[src/rtl/alarm_tone_gen.sv]
// Alarm tone generator: PWM tone gated by continuous, intermittent or burst cadence.
// Ports: clk, rst_n (sync low), alarm_in, mode, tone/cadence/burst config -> pwm_out, active, done.
module alarm_tone_gen #(
  parameter int CNT_W = 16,
  parameter int CAD_W = 24,
  parameter int BST_W = 8
) (
  input  logic             clk,
  input  logic             rst_n,
  input  logic             alarm_in,
  input  logic [1:0]       mode,
  input  logic [CNT_W-1:0] tone_period,
  input  logic [CNT_W-1:0] tone_duty,
  input  logic [CAD_W-1:0] on_time,
  input  logic [CAD_W-1:0] off_time,
  input  logic [BST_W-1:0] burst_len,
  output logic             pwm_out,
  output logic             active,
  output logic             done
);

  typedef enum logic [1:0] {
    IDLE,
    ON,
    OFF,
    HOLD
  } state_t;

  localparam logic [1:0] M_CONT  = 2'b00;
  localparam logic [1:0] M_BURST = 2'b10;
  localparam logic [1:0] M_DIS   = 2'b11;

  state_t state, state_nxt;
  logic   done_nxt;

  logic [1:0]       sh_mode;
  logic [CNT_W-1:0] sh_period;
  logic [CNT_W-1:0] sh_duty;
  logic [CAD_W-1:0] sh_on;
  logic [CAD_W-1:0] sh_off;
  logic [BST_W-1:0] sh_burst;

  logic [CNT_W-1:0] tone_cnt;
  logic [CAD_W-1:0] cad_cnt;
  logic [BST_W-1:0] beep_cnt;

  logic             start;
  logic             on_end;
  logic             off_end;
  logic [BST_W-1:0] burst_tgt;
  logic [BST_W-1:0] beep_inc;

  assign start     = alarm_in && (mode != M_DIS);
  assign on_end    = (cad_cnt == sh_on);
  assign off_end   = (cad_cnt == sh_off);
  // A burst length of zero still produces one beep.
  assign burst_tgt = (sh_burst == '0) ? BST_W'(1) : sh_burst;
  assign beep_inc  = beep_cnt + 1'b1;
  assign active    = (state != IDLE);

  always_comb begin
    state_nxt = state;
    done_nxt  = 1'b0;
    unique case (state)
      IDLE: begin
        if (start) state_nxt = ON;
      end
      ON: begin
        // Abort takes priority over end of window / end of burst.
        if (!alarm_in) begin
          state_nxt = IDLE;
        end else if (sh_mode != M_CONT && on_end) begin
          if (sh_mode == M_BURST && beep_inc == burst_tgt) begin
            state_nxt = HOLD;
            done_nxt  = 1'b1;
          end else begin
            state_nxt = OFF;
          end
        end
      end
      OFF: begin
        if (!alarm_in)    state_nxt = IDLE;
        else if (off_end) state_nxt = ON;
      end
      HOLD: begin
        if (!alarm_in) state_nxt = IDLE;
      end
      default: state_nxt = IDLE;
    endcase
  end

  always_ff @(posedge clk) begin
    if (!rst_n) begin
      state     <= IDLE;
      done      <= 1'b0;
      pwm_out   <= 1'b0;
      sh_mode   <= '0;
      sh_period <= '0;
      sh_duty   <= '0;
      sh_on     <= '0;
      sh_off    <= '0;
      sh_burst  <= '0;
      tone_cnt  <= '0;
      cad_cnt   <= '0;
      beep_cnt  <= '0;
    end else begin
      state   <= state_nxt;
      done    <= done_nxt;
      pwm_out <= (state == ON) && (tone_cnt < sh_duty);
      if (state == IDLE) begin
        if (start) begin
          sh_mode   <= mode;
          sh_period <= tone_period;
          sh_duty   <= tone_duty;
          sh_on     <= on_time;
          sh_off    <= off_time;
          sh_burst  <= burst_len;
        end
        tone_cnt <= '0;
        cad_cnt  <= '0;
        beep_cnt <= '0;
      end else begin
        // Tone phase restarts on every entry into ON.
        if (state == ON && state_nxt == ON)
          tone_cnt <= (tone_cnt == sh_period) ? '0 : tone_cnt + 1'b1;
        else
          tone_cnt <= '0;
        if (state_nxt != state)
          cad_cnt <= '0;
        else
          cad_cnt <= cad_cnt + 1'b1;
        if (state == ON && on_end && sh_mode == M_BURST && alarm_in)
          beep_cnt <= beep_inc;
      end
    end
  end

endmodule

[config.mk]
export PLATFORM = ihp-sg13g2
export DESIGN_NAME = alarm_tone_gen
export DESIGN_NICKNAME = d
export VERILOG_FILES = /design/src/rtl/alarm_tone_gen.sv
export SDC_FILE = /design/constraint.sdc
export NUM_CORES = 1
export LEC_CHECK = 0
export BUFFER_PORTS_ARGS = -buffer_cell sg13g2_buf_4
export CORE_UTILIZATION = 31
export CTS_CLUSTER_DIAMETER = 150
export DETAILED_ROUTE_END_ITERATION = 12
export PLACE_DENSITY = 0.5
export SYNTH_ARGS = -nofsm -noshare
export SYNTH_HDL_FRONTEND = slang
export SYNTH_SLANG_ARGS = --single-unit
[constraint.sdc]
create_clock -name clk -period 3.7 [get_ports clk]
set_input_delay 0.37 -clock clk [delete_from_list [all_inputs] [get_ports clk]]
set_output_delay 0.37 -clock clk [all_outputs]
set_load 0.02 [all_outputs]
[ihp-sg13g2_excerpts/config.mk]
# Excerpt of ihp-sg13g2/config.mk
# A value set with ?= is a default, which the design's own settings replace.
export DONT_USE_CELLS += \
sg13g2_lgcp_1 \
sg13g2_sighold \
sg13g2_slgcp_1 \
sg13g2_dfrbp_2
export MIN_ROUTING_LAYER    ?= Metal2
export MAX_ROUTING_LAYER    ?= Metal5
[ihp-sg13g2_excerpts/tech.lef]
# Excerpt of ihp-sg13g2/lef/sg13g2_tech.lef
LAYER Metal2
  TYPE ROUTING ;
  DIRECTION VERTICAL ;
  PITCH 0.48 ;
  WIDTH 0.20 ;
END Metal2
LAYER Metal3
  TYPE ROUTING ;
  DIRECTION HORIZONTAL ;
  PITCH 0.42 ;
  WIDTH 0.20 ;
END Metal3
LAYER Metal4
  TYPE ROUTING ;
  DIRECTION VERTICAL ;
  PITCH 0.48 ;
  WIDTH 0.20 ;
END Metal4
LAYER Metal5
  TYPE ROUTING ;
  DIRECTION HORIZONTAL ;
  PITCH 0.42 ;
  WIDTH 0.20 ;
END Metal5
# Excerpt of ihp-sg13g2/lef/sg13g2_stdcell.lef
SITE CoreSite
  CLASS CORE ;
  SIZE 0.48 BY 3.78 ;
END CoreSite
[ihp-sg13g2_excerpts/setRC.tcl]
# Excerpt of ihp-sg13g2/setRC.tcl
# Resistance in kohm and capacitance in pF, per um of wire. Final timing uses extracted values instead.
set_layer_rc -layer Metal2 -resistance 2.53519E-03 -capacitance 1.69121E-04
set_layer_rc -layer Metal3 -resistance 1.54329E-03 -capacitance 1.82832E-04
set_layer_rc -layer Metal4 -resistance 6.31424E-04 -capacitance 1.66454E-04
set_layer_rc -layer Metal5 -resistance 6.84051E-04 -capacitance 8.57431E-05
set_wire_rc -signal -resistance 2.07259E-03 -capacitance 1.73072E-04
set_wire_rc -clock -resistance 2.48603E-03 -capacitance 1.44812E-04
[ihp-sg13g2_excerpts/cells.lib]
/* An excerpt, not the whole library; the values are those that the flow read. Cells: for some kinds
   of gate, the type with the most total area after synthesis (run 1). Some cells of the worst setup
   path after synthesis (run 1) are included. Delay tables are given for some arcs of that path, cut
   to the rows and columns near its slews and loads. Where several tables fit an arc's edges, the
   slowest sets its delay; tables that set no delay on this path are left out. Further tables are
   examples, with their first few index points only. Everything else is left out. */
/* ihp-sg13g2/lib/sg13g2_stdcell_typ_1p20V_25C.lib */
library (sg13g2_stdcell_typ_1p20V_25C) {
  delay_model : table_lookup;
  capacitive_load_unit (1,pf);
  leakage_power_unit : "1pW";
  time_unit : "1ns";
  voltage_unit : "1V";
  input_threshold_pct_fall : 50;
  input_threshold_pct_rise : 50;
  nom_temperature : 25;
  nom_voltage : 1.2;
  output_threshold_pct_fall : 50;
  output_threshold_pct_rise : 50;
  slew_lower_threshold_pct_fall : 20;
  slew_lower_threshold_pct_rise : 20;
  slew_upper_threshold_pct_fall : 80;
  slew_upper_threshold_pct_rise : 80;
  operating_conditions (sg13g2_stdcell_typ_1p20V_25C) {
    process : 1;
    temperature : 25;
    voltage : 1.2;
  }
  power_lut_template (POWER_7x7ds1) {
    variable_1 : input_transition_time;
    variable_2 : total_output_net_capacitance;
  }
  lu_table_template (TIMING_DELAY_7x7ds1) {
    variable_1 : input_net_transition;
    variable_2 : total_output_net_capacitance;
  }
  power_lut_template (passive_POWER_7x1ds1) {
    variable_1 : input_transition_time;
  }
  cell (sg13g2_and2_1) {
    area : 9.072;
    cell_leakage_power : 137.61;
    pin (X) {
      direction : "output";
      function : "(A*B)";
    }
    pin (A) {
      direction : "input";
      capacitance : 0.00254256;
      rise_capacitance : 0.00254437;
      fall_capacitance : 0.00254074;
    }
    pin (B) {
      direction : "input";
      capacitance : 0.00253612;
      rise_capacitance : 0.0025895;
      fall_capacitance : 0.00248274;
    }
  }
  cell (sg13g2_and4_1) {
    area : 14.5152;
    pin (X) {
      direction : "output";
      function : "(A*B*C*D)";
      timing () {
        related_pin : "A";
        timing_sense : positive_unate;
        timing_type : combinational;
        cell_rise (TIMING_DELAY_7x7ds1) {
          index_1 ("0.0186, 0.0966");
          index_2 ("0.001, 0.0234");
          values ( \
            "0.113783, 0.19665", \
            "0.14386, 0.227413" \
          );
        }
      }
    }
    pin (A) {
      direction : "input";
      capacitance : 0.00236977;
      rise_capacitance : 0.0023564;
      fall_capacitance : 0.00238314;
    }
    pin (B) {
      direction : "input";
      capacitance : 0.00249579;
      rise_capacitance : 0.00253026;
      fall_capacitance : 0.00246131;
    }
    pin (C) {
      direction : "input";
      capacitance : 0.00249119;
      rise_capacitance : 0.00253497;
      fall_capacitance : 0.00244741;
    }
    pin (D) {
      direction : "input";
      capacitance : 0.00249915;
      rise_capacitance : 0.00255237;
      fall_capacitance : 0.00244592;
    }
  }
  cell (sg13g2_buf_8) {
    area : 23.5872;
    pin (X) {
      direction : "output";
      function : "A";
      timing () {
        related_pin : "A";
        timing_sense : positive_unate;
        timing_type : combinational;
        cell_rise (TIMING_DELAY_7x7ds1) {
          index_1 ("0.0186, 0.0966, 0.174");
          index_2 ("0.001, 0.1872");
          values ( \
            "0.0558704, 0.128711", \
            "0.0936785, 0.167695", \
            "0.118276, 0.194256" \
          );
        }
      }
    }
    pin (A) {
      direction : "input";
      capacitance : 0.00856578;
      rise_capacitance : 0.00870885;
      fall_capacitance : 0.00842272;
    }
  }
  cell (sg13g2_dfrbpq_1) {
    area : 48.9888;
    cell_leakage_power : 510.516;
    pin (Q) {
      direction : "output";
      function : "IQ";
      timing () {
        related_pin : "CLK";
        timing_sense : non_unate;
        timing_type : rising_edge;
        cell_rise (TIMING_DELAY_7x7ds1) {
          index_1 ("0.0186, 0.0966");
          index_2 ("0.001, 0.0234");
          values ( \
            "0.156312, 0.221556", \
            "0.193883, 0.259702" \
          );
        }
      }
    }
    pin (CLK) {
      direction : "input";
      capacitance : 0.00276968;
      rise_capacitance : 0.00296935;
      fall_capacitance : 0.00253673;
      internal_power () {
        rise_power (passive_POWER_7x1ds1) {
          index_1 ("0.0186, 0.0966");
          values ( \
            "0.0110468, 0.0106605" \
          );
        }
      }
    }
    pin (D) {
      direction : "input";
      capacitance : 0.00141962;
      rise_capacitance : 0.00140953;
      fall_capacitance : 0.00142972;
    }
    pin (RESET_B) {
      direction : "input";
      capacitance : 0.00508666;
      rise_capacitance : 0.00509659;
      fall_capacitance : 0.00507838;
    }
    ff (IQ,IQN) {
      clear : "RESET_B'";
      clocked_on : "CLK";
      next_state : "D";
    }
  }
  cell (sg13g2_mux2_1) {
    area : 18.144;
    cell_leakage_power : 246.339;
    pin (X) {
      direction : "output";
      function : "(!S*A0)+(S*A1)";
      internal_power () {
        related_pin : "S";
        rise_power (POWER_7x7ds1) {
          index_1 ("0.0186, 0.0966");
          index_2 ("0.001, 0.0234");
          values ( \
            "0.00907677, 0.00945737", \
            "0.00898543, 0.00934673" \
          );
        }
      }
    }
    pin (A0) {
      direction : "input";
      capacitance : 0.00278055;
      rise_capacitance : 0.00282301;
      fall_capacitance : 0.00273808;
    }
    pin (A1) {
      direction : "input";
      capacitance : 0.00288461;
      rise_capacitance : 0.0029269;
      fall_capacitance : 0.00284232;
    }
    pin (S) {
      direction : "input";
      capacitance : 0.00505031;
      rise_capacitance : 0.00509659;
      fall_capacitance : 0.00500403;
    }
  }
  cell (sg13g2_nand4_1) {
    area : 10.8864;
    pin (Y) {
      direction : "output";
      function : "!(A*B*C*D)";
      timing () {
        related_pin : "D";
        timing_sense : negative_unate;
        timing_type : combinational;
        cell_fall (TIMING_DELAY_7x7ds1) {
          index_1 ("0.0966, 0.174, 0.3294");
          index_2 ("0.001, 0.0234, 0.039");
          values ( \
            "0.108794, 0.289985, 0.412895", \
            "0.1265, 0.313436, 0.436884", \
            "0.15249, 0.354015, 0.480567" \
          );
        }
      }
    }
    pin (A) {
      direction : "input";
      capacitance : 0.00287103;
      rise_capacitance : 0.00290247;
      fall_capacitance : 0.00283958;
    }
    pin (B) {
      direction : "input";
      capacitance : 0.00301034;
      rise_capacitance : 0.00310698;
      fall_capacitance : 0.00291369;
    }
    pin (C) {
      direction : "input";
      capacitance : 0.00302907;
      rise_capacitance : 0.00313842;
      fall_capacitance : 0.00291972;
    }
    pin (D) {
      direction : "input";
      capacitance : 0.00299934;
      rise_capacitance : 0.00312127;
      fall_capacitance : 0.00287742;
    }
  }
  cell (sg13g2_nor2_2) {
    area : 10.8864;
    pin (Y) {
      direction : "output";
      function : "!(A+B)";
      timing () {
        related_pin : "B";
        timing_sense : negative_unate;
        timing_type : combinational;
        cell_rise (TIMING_DELAY_7x7ds1) {
          index_1 ("0.0186, 0.0966");
          index_2 ("0.001, 0.0234");
          values ( \
            "0.0310609, 0.0993172", \
            "0.0515849, 0.133242" \
          );
        }
      }
    }
    pin (A) {
      direction : "input";
      capacitance : 0.00580332;
      rise_capacitance : 0.0057576;
      fall_capacitance : 0.00584904;
    }
    pin (B) {
      direction : "input";
      capacitance : 0.00560432;
      rise_capacitance : 0.00575112;
      fall_capacitance : 0.00545751;
    }
  }
  cell (sg13g2_xor2_1) {
    area : 14.5152;
    cell_leakage_power : 184.817;
    pin (X) {
      direction : "output";
      function : "(A^B)";
      timing () {
        related_pin : "B";
        timing_sense : positive_unate;
        timing_type : combinational;
        when : "!A";
        cell_fall (TIMING_DELAY_7x7ds1) {
          index_1 ("0.0966, 0.174");
          index_2 ("0.001, 0.0234");
          values ( \
            "0.112178, 0.174534", \
            "0.133433, 0.197358" \
          );
        }
      }
    }
    pin (A) {
      direction : "input";
      capacitance : 0.00574527;
      rise_capacitance : 0.00581365;
      fall_capacitance : 0.00567688;
    }
    pin (B) {
      direction : "input";
      capacitance : 0.00513561;
      rise_capacitance : 0.00521677;
      fall_capacitance : 0.00505445;
    }
  }
}
Cells and area after synthesis (run 1), for the excerpt's cell types
{"lib_cell": "dfrbpq_1", "n": 142, "area_um2": 6956.4}
{"lib_cell": "mux2_1", "n": 93, "area_um2": 1687.4}
{"lib_cell": "xor2_1", "n": 64, "area_um2": 929.0}
{"lib_cell": "and2_1", "n": 102, "area_um2": 925.3}
{"lib_cell": "buf_8", "n": 15, "area_um2": 353.8}
{"lib_cell": "nand4_1", "n": 24, "area_um2": 261.3}
{"lib_cell": "and4_1", "n": 4, "area_um2": 58.1}
{"lib_cell": "nor2_2", "n": 2, "area_um2": 21.8}
{"lib_cell": "other types (28)", "n": 315, "area_um2": 3064.4}
{"lib_cell": "total", "n": 761, "area_um2": 14257.4}

Worst setup path after synthesis (run 1), arc by arc
Ideal clock, no wire load.
{"block": "synth_path_start", "path_type": "register -> register", "launch_clk_at_ns": 0.0000}
{"lib_cell": "dfrbpq_1", "arc": "CLK->Q", "edge_in_out": "rise->rise", "input_transition_ns": 0.0000, "load_pF": 0.0173, "arc_delay_ns": 0.1948}
{"lib_cell": "buf_16", "arc": "A->X", "edge_in_out": "rise->rise", "input_transition_ns": 0.0798, "load_pF": 0.0272, "arc_delay_ns": 0.0908}
{"lib_cell": "and4_1", "arc": "A->X", "edge_in_out": "rise->rise", "input_transition_ns": 0.0236, "load_pF": 0.0087, "arc_delay_ns": 0.1442}
{"lib_cell": "buf_8", "arc": "A->X", "edge_in_out": "rise->rise", "input_transition_ns": 0.0606, "load_pF": 0.0201, "arc_delay_ns": 0.0838}
{"lib_cell": "nand4_1", "arc": "B->Y", "edge_in_out": "rise->fall", "input_transition_ns": 0.0255, "load_pF": 0.0139, "arc_delay_ns": 0.1761}
{"lib_cell": "nor3_2", "arc": "B->Y", "edge_in_out": "fall->rise", "input_transition_ns": 0.1857, "load_pF": 0.0237, "arc_delay_ns": 0.2160}
{"lib_cell": "nand4_1", "arc": "D->Y", "edge_in_out": "rise->fall", "input_transition_ns": 0.1941, "load_pF": 0.0050, "arc_delay_ns": 0.1640}
{"lib_cell": "xor2_1", "arc": "B->X", "edge_in_out": "fall->fall", "input_transition_ns": 0.1026, "load_pF": 0.0055, "arc_delay_ns": 0.1262}
{"lib_cell": "nor2_2", "arc": "B->Y", "edge_in_out": "fall->rise", "input_transition_ns": 0.0660, "load_pF": 0.0014, "arc_delay_ns": 0.0449}
{"block": "synth_path_end", "arrival_ns": 1.2410, "required_time_ns": 3.5799, "setup_slack_ns": 2.3389}

==> results of run 1 <==
[worst reg2reg max path: stages, from the launching register on]
cell,delay [ns]
dfrbpq_1,0.21
nor2_1,0.12
and3_2,0.25
buf_1,0.28
buf_1,0.24
buf_1,0.24
buf_1,0.26
mux2_1,0.21
and2_1,0.08
[worst paths after layout]
kind	end	slack, ns	startpoint	cells past startpoint
setup / recovery	sh_off[5]$_SDFFE_PN0P_	1.69	state[1]$_SDFF_PN0_	8
hold / removal	cad_cnt[0]$_SDFF_PP0_	0.21	alarm_in	3
setup reg to reg	sh_off[5]$_SDFFE_PN0P_	1.69	state[1]$_SDFF_PN0_	8
hold reg to reg	beep_cnt[6]$_SDFFE_PP0P_	0.34	beep_cnt[6]$_SDFFE_PP0P_	2
[kinds of logic (layout without fill, tap and decap cells)]
family,Yosys count,in the layout
other,1,142
buffers and inverters,80,212
muxes,93,93
xor gates and xnor gates,111,111
DFF,142,142
AOI/OAI and AO/OA,35,35
and+or+nand+nor,299,299
[cells in the final DEF (no fill, tap or decap), types with 2 or more instances in the layout]
cell type	Yosys	layout
dfrbpq_1	142	142
tiehi	1	142
and2_1	102	102
buf_4	6	95
mux2_1	93	93
nor2_1	64	64
xor2_1	64	64
xnor2_1	47	47
buf_1	29	36
buf_8	15	33
inv_1	18	32
nand4_1	24	24
nand2_1	23	23
o21ai_1	19	19
nor4_1	16	16
nand3_1	16	16
buf_16	1	16
nand2b_1	12	12
nor2b_1	10	10
a21oi_1	8	8
nor3_1	6	6
or4_1	5	5
and4_1	4	4
a221oi_1	4	4
and3_2	3	3
or2_1	3	3
a22oi_1	3	3
nor4_2	2	2
or3_1	2	2
nor3_2	2	2
nor2_2	2	2
[power groups by stage]
| stage | Sequential, uW | Combinational [uW] | Clock, uW |
|---|---|---|---|
| final | 2190 | 292 | 1860 |
| after global routing | 2200 | 325 | 1970 |
| after floorplan | 2190 | 203 | 0 |
| after detailed placement | 2210 | 295 | 0 |
| after global placement | 2210 | 296 | 0 |
| after CTS | 2190 | 297 | 1890 |
[sequential cells by signal, indices dropped and copies added (netlist names), 8 cells and up]
| name | cells |
|---|---|
| sh_duty | 16 |
| sh_burst | 8 |
| sh_off | 24 |
| cad_cnt | 24 |
| tone_cnt | 16 |
| sh_on | 24 |
| sh_period | 16 |
| beep_cnt | 8 |
[stage by stage]
stage	total power (uW)	setup slack, ns	hold slack [ns]
6_report	4340	1.693	0.2084
5_1_grt	4495	1.517	0.1948
4_1_cts	4382	1.671	0.1900
3_5_place_dp	2503	1.577	0.3336
3_3_place_gp	2504	1.592	0.3237
2_1_floorplan	2394	2.339	0.2991
[layout make-up]
class                           instances  area, sq um  area share
Sequential cell                       142         6956      0.3929
Multi-Input combinational cell        538         6399      0.3614
Timing Repair Buffer                  131         1640     0.09264
Clock buffer                           49         1504     0.08496
Tie cell                              142         1031     0.05821
Inverter                               18        97.98    0.005534
Clock inverter                         14        76.20    0.004304
[layer usage]
metal   routed length [um]  share of wire  up-vias  GRT usage
Metal5                   0              0        -          0
Metal4                  40         0.0015        0          0
Metal3               12940           0.49       10     0.1042
Metal2               13540           0.51     2220     0.1297
Metal1                   -              -     3046          -
==> impl_metrics.json, run 1 <==
{
  "rows": 56,
  "clkLatencyLatePin_ns": 0.37,
  "synth_common_cells": "dfrbpq_1 (142), and2_1 (102), mux2_1 (93), nor2_1 (64), xor2_1 (64)",
  "seq_area_frac_synth": 0.4879,
  "cts_resized": 0,
  "ctsHoldBuffers": 0,
  "numCtsBuffers": 49,
  "ys_types": 36,
  "nNetsFinal": 1115,
  "drt_iter0_drc": 149,
  "dp_cells": 971,
  "fin_skew_ns": 0.006883,
  "combPwrFrac": 0.067,
  "synth_ff_type": "dfrbpq_1",
  "gp_congestion": 0.4761,
  "critical_path_buf_inv_count": 4,
  "grt_max_degree": 17,
  "clockBufferDepth": 3,
  "p_per_area_nw_per_um2": 245.1,
  "synthMuxAreaShare": 0.1184,
  "synth_comb_area_leader": "simple AND/OR/NAND/NOR gates",
  "antenna_left": 0,
  "intPower_uw": 3621,
  "synth.most_common_cell": "dfrbpq_1",
  "grt_pass1_vias": 5874,
  "avgViaCountPerCell": 5.103,
  "tap_cells": 0,
  "failed_checks": "fanout limit",
  "min_path_type": "input pin to flop",
  "synth-simple-area-share": 0.1931,
  "syn_to_final_growth_pct": 24.18,
  "synth_top_area_frac": 0.4879,
  "post_drt_wl_per_cell_um": 25.65,
  "route.vias.total": 5276,
  "max_stage_delay_ns": 0.28,
  "fillers": 2864,
  "seqPwrFrac": 0.504,
  "portBuffers": 95,
  "rsz0062_at_grt": "false",
  "drive_above_1_share": 0.1489,
  "critPathArrivalTime_ns": 2.26,
  "layoutNonFillerInstCount": 1034,
  "die_w_um": 249.5,
  "p_sw_uw": 717.7,
  "cts_tree": "done",
  "synth.area.top_cells": "dfrbpq_1 (49%), mux2_1 (12%), xor2_1 (6.5%)",
  "place_area_sq_um": 16120,
  "cap_violations": 0,
  "critical_path.cell_chain": "nor2_1 > and3_2 > buf_1 > buf_1 > buf_1 > buf_1 > mux2_1 > and2_1",
  "clkPwrFrac": 0.428,
  "io_pins": 96,
  "timing.slew.headroom": 0.8606,
  "cts.clk_slew.worst_paths_ns": 0.02,
  "cp-end-kind": "flop",
  "drv_fanout": 1,
  "cts_max_level": 5,
  "drc": 0,
  "synth-compound-area-share": 0.02443,
  "crit_fanout": 8,
  "drt_wl_total_mm": 26.52,
  "cp_top_family": "buffers and inverters",
  "crit_top_cell": "buf_1",
  "fin_util": 0.3907,
  "max_freq_mhz": 498.2,
  "gr-usage-all-layers": 0.05800,
  "crit_type": "flop to flop",
  "hpwl_mm": 20.91,
  "cts_setup_buffers": 0,
  "cp_slowest_cell": "buf_1",
  "critPathLaunchType": "flop",
  "irDropWorstVdd_v": 0.006339,
  "fin_crit_sh": 0.5425,
  "leakage_uw": 1.819,
  "synth_area_sq_um": 14260,
  "fin_area_sq_um": 17700,
  "syn_inst": 761,
  "drv_slew": 0,
  "drtPass1Iterations": 4,
  "sw_frac_of_total": 0.1654,
  "required_ns": 3.96,
  "dieHeight_um": 249.5,
  "synthXorXnorAreaFrac": 0.1130,
  "min_period_ns": 2.007,
  "grt_overflow": 0,
  "final_hold_viol_count": 0,
  "antenna_found_initial": 0,
  "yosysTopAreaCell": "dfrbpq_1",
  "antennaDiodeCount": 0,
  "worst_pin_slew_ns": 0.3496,
  "fin_setup_tns_ns": 0,
  "core_sq_um": 45320,
  "setup_viol": 0,
  "syn_avg_cell_area_sq_um": 18.74,
  "synth-warning-count": 1,
  "initial_core_util": 0.3146,
  "synth-seq-cells": 142,
  "outcome": "finished, violations left",
  "grt_first_pass_wirelength_mm": 40.43,
  "die_area_sq_um": 62230,
  "cts_root_buffer": "buf_8",
  "cts_num_sinks": 142
}
No activity file was read; power rests on OpenSTA's default activity.
==> run 2, diff against run 1 <==
clock period = 1.9 ns   (was 3.7 ns; I/O delays follow)
==> run 2 against run 1 <==
Against the previous run: the run still ends with fanout limit unresolved; sequential cell count is the same; die area unchanged; clock-buffer cell count did not move; worst hold slack worse by 0.16 ns; global-route usage hardly changed; power grew 95%; non-clock buffer count rose by 13; fmax is 18% higher; via count is 1.6% higher; utilization grew 0.24 points; critical path type unchanged; largest power group unchanged; highest routed layer is now Metal5.
==> impl_metrics.json, run 2 (same netlist as run 1, synthesis figures left out) <==
{
  "outcome": "finished, violations left",
  "failed_checks": "fanout limit",
  "min_period_ns": 1.697,
  "avgViaCountPerCell": 5.120,
  "gr-usage-all-layers": 0.05808,
  "ctsHoldBuffers": 1,
  "fin_skew_ns": 0.008541,
  "core_sq_um": 45320,
  "rr_worst_depth": 7,
  "cts_root_buffer": "buf_8",
  "crit_type": "flop to flop",
  "cts_num_sinks": 142,
  "timing.slew.headroom": 0.8512,
  "rows": 56,
  "critPathArrivalTime_ns": 1.95,
  "r2r-start": "cad_cnt[12]$_SDFF_PP0_",
  "cap_violations": 0,
  "portBuffers": 95,
  "p_per_area_nw_per_um2": 475.1,
  "wl_metal4_um": 257,
  "cp-end-kind": "flop",
  "crit_fanout": 8,
  "grt_first_pass_wirelength_mm": 40.48,
  "post_drt_wl_per_cell_um": 25.38,
  "numCtsBuffers": 49,
  "fin_crit_sh": 0.8930,
  "min-delay-start": "tone_duty[14]",
  "reg2reg_to": "cad_cnt[2]$_SDFF_PP0_",
  "cp_slowest_cell": "nand4_1",
  "die_area_sq_um": 62230,
  "antennaDiodeCount": 0,
  "cts_tree": "done",
  "crit_top_cell": "nand4_1",
  "grt_pass1_vias": 5880,
  "drt_iter0_drc": 138,
  "fillers": 2847,
  "setup_viol": 0,
  "drv_fanout": 1,
  "critPathLaunchType": "flop",
  "max_freq_mhz": 589.4,
  "dieHeight_um": 249.5,
  "cts.clk_slew.worst_paths_ns": 0.03,
  "route.vias.total": 5361,
  "max_stage_delay_ns": 0.29,
  "wl_metal2_mm": 13.62,
  "cts_max_level": 5,
  "die_w_um": 249.5,
  "metal3_length_mm": 12.68,
  "antenna_found_initial": 0,
  "cts_setup_buffers": 0,
  "grt_max_degree": 17,
  "required_ns": 2.16,
  "gp_congestion": 0.4795,
  "hpwl_mm": 20.92,
  "rsz0062_at_grt": "false",
  "top_regs": "cad_cnt: 24 flops, sh_off: 24 flops, sh_on: 24 flops",
  "worst_pin_slew_ns": 0.3732,
  "syn_to_final_growth_pct": 24.94,
  "multi_input_area_sq_um": 6399,
  "leakage_uw": 1.815,
  "fin_setup_tns_ns": 0,
  "antenna_left": 0,
  "grt_overflow": 0,
  "drive_above_1_share": 0.1500,
  "nNetsFinal": 1128,
  "clockBufferDepth": 3,
  "clkLatencyLatePin_ns": 0.38,
  "min_path_type": "input pin to flop",
  "min_to": "sh_duty[14]$_SDFFE_PN0P_",
  "critical_path.cell_chain": "xnor2_1 > nand4_1 > nor4_2 > nand4_1 > nand4_1 > buf_1 > nor2_1",
  "irDropWorstVdd_v": 0.004553,
  "tap_cells": 0,
  "hold_depth": 4,
  "regArea_sq_um": 6956,
  "initial_core_util": 0.3146,
  "drt_wl_total_mm": 26.57,
  "final_hold_viol_count": 0,
  "io_pins": 96,
  "drv_slew": 0,
  "cts_resized": 0,
  "r2r_slack_ns": 0.20,
  "highest_layer": "Metal5",
  "finalPower_uw": 8464,
  "drc": 0,
  "layout_common_cells": "dfrbpq_1 (142), tiehi (142), and2_1 (102)",
  "drtPass1Iterations": 4
}
## run 2: changes by cell type in the layout (fill, tap and decap cells not counted)
cell / previous run / this run
buf_1: 36 / 45
buf_2: 0 / 3
dlygate4sd3_1: 0 / 1
## run 2: how the worst max path moves through the flow
stage                           start                     end  slack (ns)  cells past startpoint
6_report       cad_cnt[12]$_SDFF_PP0_   cad_cnt[2]$_SDFF_PP0_        0.20                      7
5_1_grt        cad_cnt[12]$_SDFF_PP0_  cad_cnt[18]$_SDFF_PP0_        0.01                      7
4_1_cts        cad_cnt[12]$_SDFF_PP0_  cad_cnt[18]$_SDFF_PP0_        0.13                      7
3_5_place_dp   cad_cnt[12]$_SDFF_PP0_   cad_cnt[2]$_SDFF_PP0_        0.15                      7
3_3_place_gp   cad_cnt[13]$_SDFF_PP0_  cad_cnt[15]$_SDFF_PP0_        0.18                      7
2_1_floorplan   cad_cnt[0]$_SDFF_PP0_  cad_cnt[20]$_SDFF_PP0_        0.54                      8
## run 2: through the flow
| step | hold WS [ns] | cells | cell area [sq um] | worst slack, ns | utilization |
|---|---|---|---|---|---|
| 5_1_grt | 0.02444 | 1047 | 17810 | 0.01092 | 0.3931 |
| 6_report | 0.04689 | 1047 | 17810 | 0.2033 | 0.3931 |
| 3_3_place_gp | 0.3166 | 983 | 16220 | 0.1758 | 0.3579 |
| 3_5_place_dp | 0.3256 | 983 | 16220 | 0.1512 | 0.3579 |
| 4_1_cts | 0.02156 | 1047 | 17810 | 0.1331 | 0.3931 |
| 2_1_floorplan | 0.2991 | 902 | 15280 | 0.5389 | - |
## run 2: critical path: cells and delay by family (launching register included)
| kind | cells | cell delay, ns |
|---|---|---|
| XOR/XNOR | 1 | 0.13 |
| AND/OR/NAND/NOR | 5 | 0.98 |
| buffers and inverters | 1 | 0.21 |
| flip-flops | 1 | 0.25 |
## run 2: cell type report
| type | count | area share |
|---|---|---|
| Clock buffer | 49 | 0.08444 |
| Clock inverter | 14 | 0.004278 |
| Inverter | 18 | 0.005500 |
| Multi-Input combinational cell | 538 | 0.3592 |
| Sequential cell | 142 | 0.3905 |
| Tie cell | 142 | 0.05785 |
| Timing Repair Buffer | 144 | 0.09819 |
## run 2: metal layers
metal	vias up	GRT usage
Metal1	3064	-
Metal2	2257	0.1336
Metal3	38	0.1014
Metal4	2	0
Metal5	-	0
## run 2: report_power, final
part | internal (uW) | switching, uW
logic | 342 | 234
clock network | 2520 | 1100
registers | 4200 | 67.3
